===== src/rtl/idss_loader_if.sv =====
// Stream, IDSS-drive and window-handshake signals of the IDSS loader.
interface idss_loader_if #(
  parameter int unsigned IO_DATA_WIDTH     = 16,
  parameter int unsigned FEATURE_MAP_WIDTH = 1024,
  parameter int unsigned NB_GROUPS         = 4
);
  logic                                 start;
  logic [IO_DATA_WIDTH-1:0]             in_row_1;
  logic [IO_DATA_WIDTH-1:0]             in_row_2;
  logic [IO_DATA_WIDTH-1:0]             in_row_3;
  logic                                 in_valid;
  logic                                 in_ready;
  logic [IO_DATA_WIDTH-1:0]             row_1;
  logic [IO_DATA_WIDTH-1:0]             row_2;
  logic [IO_DATA_WIDTH-1:0]             row_3;
  logic                                 shift;
  logic [$clog2(NB_GROUPS)-1:0]         LE_select;
  logic                                 window_valid;
  logic                                 window_ack;
  logic [$clog2(FEATURE_MAP_WIDTH)-1:0] col_idx;
  logic                                 band_done;
  logic                                 busy;

  modport master (
    output start, in_row_1, in_row_2, in_row_3, in_valid, window_ack,
    input  in_ready, row_1, row_2, row_3, shift, LE_select,
           window_valid, col_idx, band_done, busy
  );

  modport slave (
    input  start, in_row_1, in_row_2, in_row_3, in_valid, window_ack,
    output in_ready, row_1, row_2, row_3, shift, LE_select,
           window_valid, col_idx, band_done, busy
  );
endinterface


===== src/rtl/idss_loader.sv =====
// Sequences a column/group beat stream into the IDSS and announces each
// complete KERNEL_SIZE x KERNEL_SIZE x NB_GROUPS window to the MAC controller.
module idss_loader #(
  parameter int unsigned IO_DATA_WIDTH     = 16,
  parameter int unsigned FEATURE_MAP_WIDTH = 1024,
  parameter int unsigned KERNEL_SIZE       = 3,
  parameter int unsigned NB_GROUPS         = 4
) (
  input  logic          clk,
  input  logic          arst_in,
  idss_loader_if.slave  bus
);
  localparam int unsigned GW   = $clog2(NB_GROUPS);
  localparam int unsigned CW   = $clog2(FEATURE_MAP_WIDTH);
  localparam int unsigned BW   = $clog2(KERNEL_SIZE * NB_GROUPS);
  localparam int unsigned NWIN = FEATURE_MAP_WIDTH - KERNEL_SIZE + 1;

  localparam logic [BW-1:0] FILL_LAST  = BW'(KERNEL_SIZE * NB_GROUPS - 1);
  localparam logic [BW-1:0] SLIDE_LAST = BW'(NB_GROUPS - 1);
  localparam logic [GW-1:0] GRP_LAST   = GW'(NB_GROUPS - 1);
  localparam logic [CW-1:0] COL_LAST   = CW'(NWIN - 1);

  typedef enum logic [1:0] {
    IDLE,
    FILL,
    WAIT,
    SLIDE
  } state_e;

  state_e                   state_q, state_d;
  logic [BW-1:0]            beat_q, beat_d;
  logic [GW-1:0]            grp_q, grp_d;
  logic [CW-1:0]            col_q, col_d;
  logic [IO_DATA_WIDTH-1:0] row1_q, row1_d;
  logic [IO_DATA_WIDTH-1:0] row2_q, row2_d;
  logic [IO_DATA_WIDTH-1:0] row3_q, row3_d;
  logic [GW-1:0]            le_q, le_d;
  logic                     shift_q, shift_d;
  logic                     wv_q, wv_d;
  logic                     bd_q, bd_d;

  logic in_ready;
  logic accept;
  logic ack;

  assign in_ready = (state_q == FILL) || (state_q == SLIDE);
  assign accept   = bus.in_valid && in_ready;
  assign ack      = (state_q == WAIT) && wv_q && bus.window_ack;

  always_comb begin
    state_d = state_q;
    beat_d  = beat_q;
    grp_d   = grp_q;
    col_d   = col_q;
    row1_d  = row1_q;
    row2_d  = row2_q;
    row3_d  = row3_q;
    le_d    = le_q;
    shift_d = accept;
    wv_d    = wv_q;
    bd_d    = 1'b0;

    if (accept) begin
      row1_d = bus.in_row_1;
      row2_d = bus.in_row_2;
      row3_d = bus.in_row_3;
      le_d   = grp_q;
      grp_d  = (grp_q == GRP_LAST) ? '0 : grp_q + GW'(1);
      beat_d = beat_q + BW'(1);
    end

    case (state_q)
      IDLE: begin
        // a start coinciding with the band_done pulse is dropped
        if (bus.start && !bd_q) begin
          state_d = FILL;
          beat_d  = '0;
          grp_d   = '0;
          col_d   = '0;
        end
      end
      FILL: begin
        if (accept && (beat_q == FILL_LAST)) begin
          state_d = WAIT;
          beat_d  = '0;
        end
      end
      WAIT: begin
        // first WAIT cycle carries the window's last shift; announce after it
        if (shift_q) begin
          wv_d = 1'b1;
        end
        if (ack) begin
          wv_d = 1'b0;
          if (col_q == COL_LAST) begin
            state_d = IDLE;
            bd_d    = 1'b1;
          end else begin
            state_d = SLIDE;
            col_d   = col_q + CW'(1);
          end
        end
      end
      SLIDE: begin
        if (accept && (beat_q == SLIDE_LAST)) begin
          state_d = WAIT;
          beat_d  = '0;
        end
      end
      default: state_d = IDLE;
    endcase
  end

  always_ff @(posedge clk or posedge arst_in) begin
    if (arst_in) begin
      state_q <= IDLE;
      beat_q  <= '0;
      grp_q   <= '0;
      col_q   <= '0;
      row1_q  <= '0;
      row2_q  <= '0;
      row3_q  <= '0;
      le_q    <= '0;
      shift_q <= 1'b0;
      wv_q    <= 1'b0;
      bd_q    <= 1'b0;
    end else begin
      state_q <= state_d;
      beat_q  <= beat_d;
      grp_q   <= grp_d;
      col_q   <= col_d;
      row1_q  <= row1_d;
      row2_q  <= row2_d;
      row3_q  <= row3_d;
      le_q    <= le_d;
      shift_q <= shift_d;
      wv_q    <= wv_d;
      bd_q    <= bd_d;
    end
  end

  assign bus.in_ready     = in_ready;
  assign bus.row_1        = row1_q;
  assign bus.row_2        = row2_q;
  assign bus.row_3        = row3_q;
  assign bus.shift        = shift_q;
  assign bus.LE_select    = le_q;
  assign bus.window_valid = wv_q;
  assign bus.col_idx      = col_q;
  assign bus.band_done    = bd_q;
  assign bus.busy         = (state_q != IDLE);

endmodule

===== src/flat_wrapper.sv =====
// flat-port wrapper written by rule: the top's interface ports become plain ports
module idss_loader_flat 
#(
  parameter int unsigned IO_DATA_WIDTH     = 16,
  parameter int unsigned FEATURE_MAP_WIDTH = 1024,
  parameter int unsigned KERNEL_SIZE       = 3,
  parameter int unsigned NB_GROUPS         = 4
)
  (clk, arst_in, bus_start, bus_in_row_1, bus_in_row_2, bus_in_row_3, bus_in_valid, bus_window_ack, bus_in_ready, bus_row_1, bus_row_2, bus_row_3, bus_shift, bus_LE_select, bus_window_valid, bus_col_idx, bus_band_done, bus_busy);
  idss_loader_if #(.IO_DATA_WIDTH(IO_DATA_WIDTH), .FEATURE_MAP_WIDTH(FEATURE_MAP_WIDTH), .NB_GROUPS(NB_GROUPS)) bus_i ();
  input  logic clk;
  input  logic arst_in;
  input wire logic [$bits(bus_i.start)-1:0] bus_start;
  input wire logic [$bits(bus_i.in_row_1)-1:0] bus_in_row_1;
  input wire logic [$bits(bus_i.in_row_2)-1:0] bus_in_row_2;
  input wire logic [$bits(bus_i.in_row_3)-1:0] bus_in_row_3;
  input wire logic [$bits(bus_i.in_valid)-1:0] bus_in_valid;
  input wire logic [$bits(bus_i.window_ack)-1:0] bus_window_ack;
  output wire logic [$bits(bus_i.in_ready)-1:0] bus_in_ready;
  output wire logic [$bits(bus_i.row_1)-1:0] bus_row_1;
  output wire logic [$bits(bus_i.row_2)-1:0] bus_row_2;
  output wire logic [$bits(bus_i.row_3)-1:0] bus_row_3;
  output wire logic [$bits(bus_i.shift)-1:0] bus_shift;
  output wire logic [$bits(bus_i.LE_select)-1:0] bus_LE_select;
  output wire logic [$bits(bus_i.window_valid)-1:0] bus_window_valid;
  output wire logic [$bits(bus_i.col_idx)-1:0] bus_col_idx;
  output wire logic [$bits(bus_i.band_done)-1:0] bus_band_done;
  output wire logic [$bits(bus_i.busy)-1:0] bus_busy;
  assign bus_i.start = bus_start;
  assign bus_i.in_row_1 = bus_in_row_1;
  assign bus_i.in_row_2 = bus_in_row_2;
  assign bus_i.in_row_3 = bus_in_row_3;
  assign bus_i.in_valid = bus_in_valid;
  assign bus_i.window_ack = bus_window_ack;
  assign bus_in_ready = bus_i.in_ready;
  assign bus_row_1 = bus_i.row_1;
  assign bus_row_2 = bus_i.row_2;
  assign bus_row_3 = bus_i.row_3;
  assign bus_shift = bus_i.shift;
  assign bus_LE_select = bus_i.LE_select;
  assign bus_window_valid = bus_i.window_valid;
  assign bus_col_idx = bus_i.col_idx;
  assign bus_band_done = bus_i.band_done;
  assign bus_busy = bus_i.busy;
  idss_loader #(.IO_DATA_WIDTH(IO_DATA_WIDTH), .FEATURE_MAP_WIDTH(FEATURE_MAP_WIDTH), .KERNEL_SIZE(KERNEL_SIZE), .NB_GROUPS(NB_GROUPS)) u_core (.clk(clk), .arst_in(arst_in), .bus(bus_i));
endmodule

===== config.mk =====
export PLATFORM = asap7
export DESIGN_NAME = idss_loader_flat
export DESIGN_NICKNAME = d
export VERILOG_FILES = /design/src/rtl/idss_loader_if.sv /design/src/rtl/idss_loader.sv /design/src/flat_wrapper.sv
export SDC_FILE = /design/constraint.sdc
export NUM_CORES = 1
export LEC_CHECK = 0
export BUFFER_PORTS_ARGS = -buffer_cell BUFx4_ASAP7_75t_R
export CORE_MARGIN = 1
export CORE_UTILIZATION = 40
export CORNER = WC
export CTS_CLUSTER_DIAMETER = 15
export DETAILED_ROUTE_END_ITERATION = 8
export HOLD_SLACK_MARGIN = 10.0
export PLACE_DENSITY_LB_ADDON = 0.2
export SETUP_SLACK_MARGIN = 10.0
export SKIP_LAST_GASP = 1
export SLEW_MARGIN = 20
export SYNTH_ARGS = -nofsm -noshare
export SYNTH_HDL_FRONTEND = slang
export SYNTH_SLANG_ARGS = --single-unit

===== constraint.sdc =====
# times in ps, capacitances in fF
create_clock -name clk -period 1280 [get_ports clk]
set_input_delay 256 -clock clk [delete_from_list [all_inputs] [get_ports clk]]
set_output_delay 256 -clock clk [all_outputs]
set_load 5 [all_outputs]

; ---- Yosys cells after proc, flatten, opt, wreduce, memory -nomap -nowiden
; Cells that the tools add are included.
[word_totals]
reg_bits = 71
inputBits = 53
wordCells = 65
[op_classes]
add_sub_neg = 3
n_eq_ne = 12
n_mux = 24
n_reduce_logical = 15
[op_table]
columns = operator, count
row1 = 10-bit 2-to-1 mux, 3
row2 = 10-bit one-hot mux with 2 select lines, 1
row3 = 2-bit 2-to-1 mux, 9
row4 = 4-bit 2-to-1 mux, 4
row5 = 4-bit one-hot mux with 3 select lines, 1
row6 = "10-bit by 1-bit adder with 10-bit output, second input constant", 1
row7 = "10-bit == test, second input constant", 1
row8 = 2-bit one-hot mux with 4 select lines, 1
row9 = 4-bit AND reduction, 2
row10 = "2-bit == test, second input constant", 3
row11 = 1-bit logical AND, 6
row12 = "2-bit != test, second input constant", 3
row13 = 2-bit nonzero test, 3
row14 = 1-bit 2-to-1 mux, 5
row15 = "4-bit by 1-bit adder with 4-bit output, second input constant", 1
row16 = "4-bit by 2-bit == test with 1-bit output, second input constant", 1
row17 = "4-bit == test, second input constant", 1
row18 = "2-bit by 1-bit != test with 1-bit output, second input constant", 2
row19 = "2-bit by 1-bit adder with 2-bit output, second input constant", 1
row20 = "2-bit by 1-bit == test with 1-bit output, second input constant", 1
row21 = 2-bit zero test, 1
row22 = 2-bit AND reduction, 1
row23 = 1-bit zero test, 1
row24 = 1-bit logical OR, 1

; ---- Logic depth before layout (Yosys ltp)
; Gate-level depths: netlist of the first run.
[logic_depth]
depth_word = 6
ltp_mapped = 8
ltp_nobuf = 5

; ---- Least setup slack after synthesis of the first run
; Ideal clock, no wire load.
[synth_timing]
path_type = input-to-reg
start = input bus_in_valid
end = register u_core.state_q[1]
setup_time_ps = 36.6
arrival_ps = 454.0
required_ps = 1243.4
setup_slack_ps = 789.3
cell_stages = 5
path_buffers = 0
path_cell_list = INVx1 -> OR4x1 -> OA21x2 -> AO21x1 -> OAI21x1
[synth_via]
elab_chain_len = 4
word_cells_on_any_way = 6
classes_between = eq/ne (2) / reduce/logical (4)
[synth_lines]
columns = item, line_no
row1 = from (decl), flat_wrapper.sv:17  ; input wire logic [$bits(bus_i.in_valid)-1:0] bus_in_valid;
row2 = 1-bit logical AND (*), idss_loader.sv:47  ; assign accept = bus.in_valid && in_ready;
row3 = "1-bit logical AND, on equally long branches", "idss_loader.sv:83, idss_loader.sv:105"
row4 = 2-bit != test (no source line), n/a
row5 = 4-bit AND reduction (no source line) (*), n/a
row6 = to (signal assigned), idss_loader.sv:128  ; state_q <= state_d;
row7 = to (decl), idss_loader.sv:30  ; state_e state_q, state_d;
; Every way passes the cells marked *; elsewhere a longest branch is shown, timed or not.
; A chain may end at the register's enable or synchronous reset.

; ---- Worst setup path after layout of the first run
[layout_timing]
start = register u_core.state_q[0]
end = output bus_in_ready
[layout_via]
elab_chain_len = 2
word_cells_on_any_way = 3
classes_between = eq/ne (2) / reduce/logical (1)
[layout_lines]
columns = item, line_no
row1 = 2-bit by 1-bit == test with 1-bit output or 2-bit == test (tied branches), idss_loader.sv:46  ; assign in_ready = (state_q == FILL) || (state_q == SLIDE);
row2 = 1-bit logical OR (*), idss_loader.sv:46
row3 = to (decl), flat_wrapper.sv:19  ; output wire logic [$bits(bus_i.in_ready)-1:0] bus_in_ready;
; Marks and branches as above.

==> results of run 1 <==
## cell usage after synthesis
master,number
TIEHIx1,1
BUFx3,2
OA211x2,1
OR3x1,58
OR4x2,3
AO21x1,12
OR4x1,3
OA21x2,55
NAND2x2,1
BUFx12f,1
DFFASRHQNx1,71
AND2x2,8
BUFx5,2
AND3x1,6
INVx2,2
OR5x1,1
XOR2x2,2
NAND2x1,5
NOR3x1,1
AO32x1,3
OR2x4,1
INVx1,74
BUFx6f,1
OAI22x1,1
NAND3x1,1
BUFx2,19
NOR2x1,4
AOI21x1,2
OAI21x1,7
XNOR2x2,2
## per-layer routing
metal,vias to the layer above,wire [um],GRT usage (%)
M4,77,89,2.36
M7,-,0,0
M2,2077,451,19.1
M6,0,0,0
M5,0,55,3.32
M1,1410,-,-
M3,256,491,13.8
## cell usage in the layout (no fill, tap or decap), drive strengths merged, types with 7 or more instances in the layout
cell,synthesis,final
AND2,8,8
AO21,12,12
BUF,25,136
DFFASRHQN,71,71
INV,76,80
OA21,55,55
OAI21,7,7
OR3,58,58
TIEHI,1,71
## flip-flops by register name (all words and copies together) (netlist names)
name and cells:
u_core.bus.row_1 16, u_core.grp_q 2, u_core.beat_q 4, u_core.bus.LE_select 2, u_core.bus.shift 1, u_core.bus.col_idx 10
u_core.state_q 2, u_core.bus.band_done 1, u_core.bus.row_3 16, u_core.bus.window_valid 1, u_core.bus.row_2 16
## final timing paths
path	to	startpoint	depth (start not counted)
min in group asynchronous	u_core.bus.row_3[14]	arst_in	2
max in group asynchronous	u_core.bus.col_idx[6]	arst_in	3
worst min register to register	u_core.bus.col_idx[7]	u_core.bus.col_idx[7]	1
worst max register to register	u_core.beat_q[0]	u_core.state_q[0]	5
worst min-delay path	u_core.bus.col_idx[7]	u_core.bus.col_idx[7]	1
worst max-delay path	bus_in_ready	u_core.state_q[0]	2
## cell type report
cell class	count	area (um^2)
Clock buffer	12	1.27
Clock inverter	4	0.350
Fill cell	697	55.4
Inverter	76	3.40
Multi-Input combinational cell	177	17.4
Sequential cell	71	26.9
Tap cell	82	2.39
Tie cell	71	3.11
Timing Repair Buffer	124	12.9
## power breakdown
part	internal (mW)	switching [mW]
Sequential	0.0836	0.0115
Combinational	0.0699	0.0812
Clock	0.0149	0.0186
## metrics by stage
stage | cells | power, mW | hold slack, ps | cell area, um^2
after floorplan | 420 | 0.203 | 86.1 | 53.0
after global placement | 597 | 0.246 | 90.1 | 65.4
after detailed placement | 601 | 0.249 | 92.1 | 66.1
after CTS | 617 | 0.282 | 91.6 | 67.7
after global routing | 617 | 0.291 | 96.2 | 67.7
final | 617 | 0.280 | 90.9 | 67.7
## cell families after synthesis
logic type                synth area share, %
other                                  0.0876
buffers and inverters                    11.1
AOI/OAI and AO/OA                        16.7
xor gates and xnor gates                 1.29
and+or+nand+nor                          16.9
DFF                                      53.9
==> run_results.csv, run 1 <==
group,metric,value,unit
power,power.leakage,672,nW
die,core,123,um^2
logic_synthesis,synth_warnings,1,
routing,drt-total-wl,1.09,mm
logic_synthesis,synthDominantCellAreaShare,53.9,%
timing,fmax,1640,MHz
grt,grt_pass1_vias,3508,
finish,fin_nets,583,
hold_path,hp-class,"flop to flop",
grt,grt.total_usage,7.77,%
critical_path,reg2reg_slack,733,ps
clocking,cts_sinks,71,
logic_synthesis,synth.area.top_cells,"DFFASRHQNx1 54%, OA21x2 11%, OR3x1 10%",
finish,drive_above_1_share,40.6,%
finish,syn_to_final_growth,35.6,%
placement,pre_cts_slack,648,ps
critical_path,crit_type,"flop to output pin",
logic_synthesis,synth_seq_cells,71,
grt,grt_pass1_wl,1.75,mm
power,power_density,4140,nW/um^2
logic_synthesis,yosysSeqAreaShare,53.9,%
timing,drv_slew,0,
placement,place.gp.congestion,0.514,
clocking,cts_setup_buffers,0,
logic_synthesis,yosys.area.top_type,"DFFASRHQNx1",
die,placementRows,41,
timing,hold_viol,0,
routing,vias,3820,
critical_path,required,1024,ps
die,die_y,13.2,um
critical_path,path_cells,"INVx1 -> BUFx4",
logic_synthesis,syn_area_per_cell,0.143,um^2
clocking,clkTransAtPathRegs,37,ps
logic_synthesis,synth_cell_types,30,
routing,first_pass_iters,3,
logic_synthesis,syn_area,49.9,um^2
placement,hpwl,805,um
clocking,cts_max_level,3,
routing,drtAntennaViolNets,0,
clocking,cts_hold_buf,0,
die,start_util,40.5,%
clocking,cts_tree,"built",
timing,fin_crit_sh,47.5,%
power,peakVddDrop,2180,uV
logic_synthesis,syn_inst,350,
die,dieArea,173,um^2
placement,port_buffers,117,
timing,grt_setup_unrepaired,"no",
die,die_width,13.2,um
timing,timing.setup.tns,0,ps
critical_path,crit_slowest_cell,"DFFASRHQNx1",
timing,skew,6.40,ps
clocking,post_cts_resized,0,
finish,post-route-util,55.0,%
grt,grt_max_degree,51,
status,outcome,"finished clean",
timing,setup_viol,0,
grt,overflow,0,
critical_path,worstPathArrival,353,ps
timing,layout_setup_ws,671,ps
clocking,numCtsBuffers,9,
critical_path,path_delay_family,"flip-flops",
clocking,clock_latency,91,ps
clocking,clockRootBuffer,"BUFx4",
job,cap_viol_max_count,0,
critical_path,critPathCaptureType,"output pin",
finish,antenna_cells,0,
critical_path,slowest_delay,146,ps
routing,routedWlPerCell,1.76,um
clocking,clk_path_buf_depth,2,
critical_path,path_max_fanout,11,
die,io_pins,118,
timing,worst_pin_slew,223,ps
timing,post-route-min-period,609,ps
critical_path,critPathLaunchType,"flop",
routing,remaining_drc_errors,0,
critical_path,critPathBufInv,2,
routing,via_per_inst,6.19,
routing,drtIter0Drc,85,
timing,relSlewSlack,30.3,%
Note: power is estimated with default switching activity, not from simulation.
==> run 2: changes to the inputs <==
==> constraint.sdc (replaced) <==
# times in ps, capacitances in fF
create_clock -name clk -period 620 [get_ports clk]
set_input_delay 124 -clock clk [delete_from_list [all_inputs] [get_ports clk]]
set_output_delay 124 -clock clk [all_outputs]
set_load 5 [all_outputs]
==> run 2 against run 1 <==
Sequential power is 100% higher. Power is 110% higher. Core utilization is 0.17 points lower. Register-to-register slack worse by 600 ps. Hold slack worse by 16 ps. Die area stayed put. Sequential cell count stayed put. Clock-buffer cell count is 1 higher. Critical endpoint is now bus_busy.
==> run_results.csv, run 2 (synthesis results as in run 1) <==
group,metric,value,unit
status,outcome,"finished clean",
die,dieArea,173,um^2
finish,final_cell_area,67.5,um^2
routing,via_per_inst,6.13,
timing,fmax,1880,MHz
routing,m4_length,86,um
timing,drv_slew,0,
critical_path,crit_type,"flop to output pin",
die,die_y,13.2,um
grt,overflow,0,
clocking,cts_setup_buffers,0,
clocking,cts_hold_buf,0,
power,power_density,8670,nW/um^2
routing,drt-total-wl,1.07,mm
die,placementRows,41,
placement,port_buffers,117,
clocking,clkTransAtPathRegs,35,ps
power,cellInternalPower,0.356,mW
die,start_util,40.5,%
power,peakVddDrop,4350,uV
power,clkPwrFrac,13.6,%
critical_path,critPathBufInv,2,
finish,drive_above_1_share,40.2,%
power,swShare,39.0,%
finish,multi_input_area,17.4,um^2
clocking,clk_path_buf_depth,2,
die,die_width,13.2,um
critical_path,critPathCaptureType,"output pin",
finish,antenna_cells,0,
clocking,clockRootBuffer,"BUFx4",
routing,routedWlPerCell,1.73,um
critical_path,required,496,ps
finish,syn_to_final_growth,35.2,%
timing,worst_pin_slew,227,ps
finish,layout_common_cells,"126 x BUFx4, 72 x INVx1, 71 x DFFASRHQNx1, 71 x TIEHIx1, 58 x OR3x1",
critical_path,path_delay_family,"buffers and inverters",
grt,grt_pass1_wl,1.72,mm
routing,first_pass_iters,3,
timing,fin_crit_sh,85.8,%
routing,wl_m2,436,um
critical_path,worstPathArrival,408,ps
timing,setup_viol,0,
finish,fin_nets,580,
routing,vias,3766,
routing,drtAntennaViolNets,0,
placement,placed_area,65.5,um^2
grt,grt.total_usage,7.57,%
clocking,clock_latency,91,ps
power,p_seq_share,33.2,%
clocking,post_cts_resized,0,
die,core,123,um^2
routing,remaining_drc_errors,0,
finish,seq_area,26.9,um^2
routing,wl_m3,490,um
timing,hold_viol,0,
finish,fillers,675,
timing,grt_setup_unrepaired,"no",
finish,final_common_cell,"BUFx4",
job,cap_viol_max_count,0,
timing,relSlewSlack,29.2,%
grt,grt_pass1_vias,3540,
clocking,numCtsBuffers,9,
critical_path,crit_slowest_cell,"DFFASRHQNx1",
power,power.leakage,669,nW
die,io_pins,118,
hold_path,hp-class,"primary input to flop",
timing,timing.setup.tns,0,ps
timing,skew,6.53,ps
critical_path,path_cells,"BUFx3 -> NAND2x1 -> BUFx4",
power,p_sw,0.228,mW
critical_path,slowest_delay,97,ps
critical_path,critPathLaunchType,"flop",
timing,post-route-min-period,532,ps
grt,grt_max_degree,60,
clocking,cts_sinks,71,
clocking,cts_max_level,3,
placement,place.gp.congestion,0.520,
critical_path,path_max_fanout,59,
placement,hpwl,751,um
power,p_comb_share,53.3,%
clocking,cts_tree,"built",
routing,drtIter0Drc,80,
run 2: changes by cell type in the layout (fill, tap and decap cells not counted):
cell    change
BUFx2       -5
BUFx3       +3
BUFx6f      -2
INVx4       -2
BUFx5       +1
BUFx8       +1
INVx3       +1
run 2: final cells by class:
cell class              instances  area share (%)
inverters                      76            5.03
repair buffers                121            18.3
clock inverters                 3           0.367
tie cells                      71            4.60
clock buffers                  13            2.53
well taps                      82            3.54
multi-input cells             177            25.8
flip-flops and latches         71            39.9
run 2: final timing paths:
kind                                       start  slack (ps)                       to  cells after the start
setup reg to reg           u_core.bus.col_idx[5]         133    u_core.bus.col_idx[8]                      5
setup / recovery               u_core.state_q[0]          88                 bus_busy                      3
hold reg to reg            u_core.bus.col_idx[7]          91    u_core.bus.col_idx[7]                      1
hold / removal                    bus_window_ack          75  u_core.bus.window_valid                      3
max in group asynchronous                arst_in         371      u_core.bus.row_2[7]                      3
min in group asynchronous                arst_in          87      u_core.bus.row_1[4]                      2
run 2: worst register-to-register path: stages, from the launching register on:
cell	delay, ps
DFFASRHQNx1	113
OR4x1	86
OR5x1	78
OA211x2	97
OA21x2	58
OAI22x1	22
run 2: stage by stage:
step / power, mW / std cells / worst slack [ps] / util [%] / hold WS (ps)
after CTS: 0.589 / 614 / 83.7 / 54.8 / 71.7
final: 0.585 / 614 / 88.2 / 54.8 / 75.2
after detailed placement: 0.510 / 598 / 142 / 53.2 / 91.4
after global placement: 0.509 / 598 / 152 / 53.2 / 90.0
after global routing: 0.606 / 614 / 62.7 / 54.8 / 68.9
after floorplan: 0.419 / 420 / 157 / - / 86.1
run 2: power groups by stage:
stage,sequential [mW],clock (mW),combinational (mW)
after floorplan,0.193,0,0.226
after global placement,0.197,0,0.312
after detailed placement,0.197,0,0.313
after CTS,0.194,0.0811,0.314
after global routing,0.197,0.0845,0.325
final,0.194,0.0794,0.312
run 2: layer usage:
| metal | share of wire [%] | vias to the layer above | GRT usage (%) |
|---|---|---|---|
| M5 | 4.9 | 0 | 3.39 |
| M6 | 0 | 0 | 0 |
| M2 | 41 | 2051 | 17.8 |
| M7 | 0 | - | 0 |
| M1 | - | 1404 | - |
| M3 | 46 | 241 | 13.8 |
| M4 | 8.1 | 70 | 2.59 |
==> run 3: changes to the inputs <==
--- a/config.mk
+++ b/config.mk
@@ -6,6 +6,8 @@
 export NUM_CORES = 1
 export LEC_CHECK = 0
 export BUFFER_PORTS_ARGS = -buffer_cell BUFx4_ASAP7_75t_R
+export CELL_PAD_IN_SITES_DETAIL_PLACEMENT = 0
+export CELL_PAD_IN_SITES_GLOBAL_PLACEMENT = 1
 export CORE_MARGIN = 1
 export CORE_UTILIZATION = 40
 export CORNER = WC
==> run 3 against run 2 <==
Sequential cell count unchanged. Critical path depth unchanged. Register-to-register slack gained 9.7 ps. Wire length is 1.0% higher. Final area increased by 0.30%. Via count is 0.19% higher. Clock power shrank 12%. Worst setup slack gained 35 ps. Sequential share of layout area down 0.12 points. Largest power group unchanged. Clock-buffer cell count is 1 higher. Clock skew fell by 1.4 ps.
==> run_results.csv, run 3 (synthesis results as in run 1) <==
group,metric,value,unit
status,outcome,"finished clean",
routing,wl_m3,472,um
timing,hold_viol,0,
critical_path,slowest_delay,96,ps
finish,drive_above_1_share,40.2,%
critical_path,crit_slowest_cell,"DFFASRHQNx1",
timing,fmax,2010,MHz
grt,grt_pass1_vias,3550,
routing,routedWlPerCell,1.75,um
placement,hpwl,758,um
clocking,cts_max_level,3,
grt,grt_max_degree,60,
power,p_sw,0.224,mW
critical_path,crit_type,"flop to output pin",
clocking,cts_tree,"built",
power,peakVddDrop,3880,uV
timing,layout_setup_ws,123,ps
power,swShare,38.9,%
clocking,clkTransAtPathRegs,31,ps
die,placementRows,41,
critical_path,worstPathArrival,373,ps
clocking,numCtsBuffers,9,
die,core,123,um^2
die,die_width,13.2,um
finish,final_common_cell,"BUFx4",
routing,vias,3773,
grt,grt.total_usage,7.69,%
routing,wl_m2,453,um
job,cap_viol_max_count,0,
clocking,post_cts_resized,0,
placement,pre_cts_slack,146,ps
finish,syn_to_final_growth,35.6,%
power,clkPwrFrac,12.1,%
routing,drt-total-wl,1.08,mm
critical_path,critPathLaunchType,"flop",
timing,skew,5.14,ps
power,p_total,0.576,mW
routing,drtIter0Drc,94,
die,start_util,40.5,%
finish,layout_common_cells,"126 x BUFx4, 72 x INVx1, 71 x DFFASRHQNx1, 71 x TIEHIx1, 58 x OR3x1",
timing,timing.setup.tns,0,ps
die,die_y,13.2,um
timing,grt_setup_unrepaired,"no",
routing,first_pass_iters,4,
power,p_comb_share,54.2,%
placement,port_buffers,117,
timing,worst_pin_slew,208,ps
critical_path,path_max_fanout,59,
finish,antenna_cells,0,
grt,grt_pass1_wl,1.73,mm
clocking,cts_setup_buffers,0,
timing,setup_viol,0,
timing,relSlewSlack,35.1,%
timing,drv_slew,0,
finish,post-route-util,55.0,%
critical_path,critPathCaptureType,"output pin",
finish,fin_nets,582,
hold_path,hp-class,"primary input to asynchronous set/reset pin",
routing,drtAntennaViolNets,0,
timing,post-route-min-period,497,ps
routing,m4_length,82,um
grt,overflow,0,
timing,fin_crit_sh,80.2,%
routing,remaining_drc_errors,0,
power,cellInternalPower,0.351,mW
critical_path,required,496,ps
power,p_seq_share,33.7,%
clocking,cts_hold_buf,0,
clocking,clock_latency,88,ps
clocking,cts_sinks,71,
timing,hold_ws,56.9,ps
die,io_pins,118,
placement,place.gp.congestion,0.519,
die,dieArea,173,um^2
critical_path,path_cells,"BUFx5 -> NAND2x1 -> BUFx4",
power,power_density,8510,nW/um^2
power,power.leakage,673,nW
clocking,clk_path_buf_depth,2,
clocking,clockRootBuffer,"BUFx4",
routing,via_per_inst,6.14,
run 3: worst paths after layout:
check / start / end / slack [ps] / cells past startpoint
hold reg to reg: u_core.bus.col_idx[7] / u_core.bus.col_idx[7] / 91 / 1
hold / removal: arst_in / u_core.bus.row_1[4] / 57 / 2
max in group asynchronous: arst_in / u_core.bus.row_2[6] / 380 / 5
setup reg to reg: u_core.bus.col_idx[4] / u_core.bus.col_idx[8] / 142 / 5
setup / recovery: u_core.state_q[0] / bus_busy / 123 / 3
min in group clk: bus_window_ack / u_core.bus.window_valid / 78 / 3
run 3: through the flow:
step	cell area (um^2)	instances
floorplan	53.0	420
global placement	65.6	598
detailed placement	65.6	598
CTS	67.2	612
global route	67.7	614
finish	67.7	614
run 3: area by class of cell:
class / instances / area, um^2
Sequential cell: 71 / 26.9
Tap cell: 82 / 2.39
Multi-Input combinational cell: 177 / 17.4
Timing Repair Buffer: 123 / 12.9
Clock buffer: 14 / 1.62
Inverter: 76 / 3.40
Tie cell: 71 / 3.11
Fill cell: 691 / 55.4
run 3: power by group through the flow:
stage	Clock [mW]	Combinational [mW]	Sequential, mW
after detailed placement	0	0.313	0.197
after global routing	0.0750	0.326	0.197
after global placement	0	0.312	0.197
final	0.0698	0.312	0.194
after CTS	0.0715	0.314	0.194
after floorplan	0	0.226	0.193
run 3: metal layers:
layer / global-route usage (%) / vias up / share of wire (%)
M7: 0 / - / 0
M3: 13.3 / 242 / 44
M5: 4.15 / 0 / 6.3
M2: 18.8 / 2050 / 42
M1: - / 1406 / -
M4: 2.23 / 75 / 7.6
M6: 0 / 0 / 0
run 3: worst max-delay path, delay by kind of cell (launching register included):
kind | cells | cell delay [ps]
flip-flops | 1 | 96
buffers and inverters | 2 | 139
AND/OR/NAND/NOR | 1 | 46
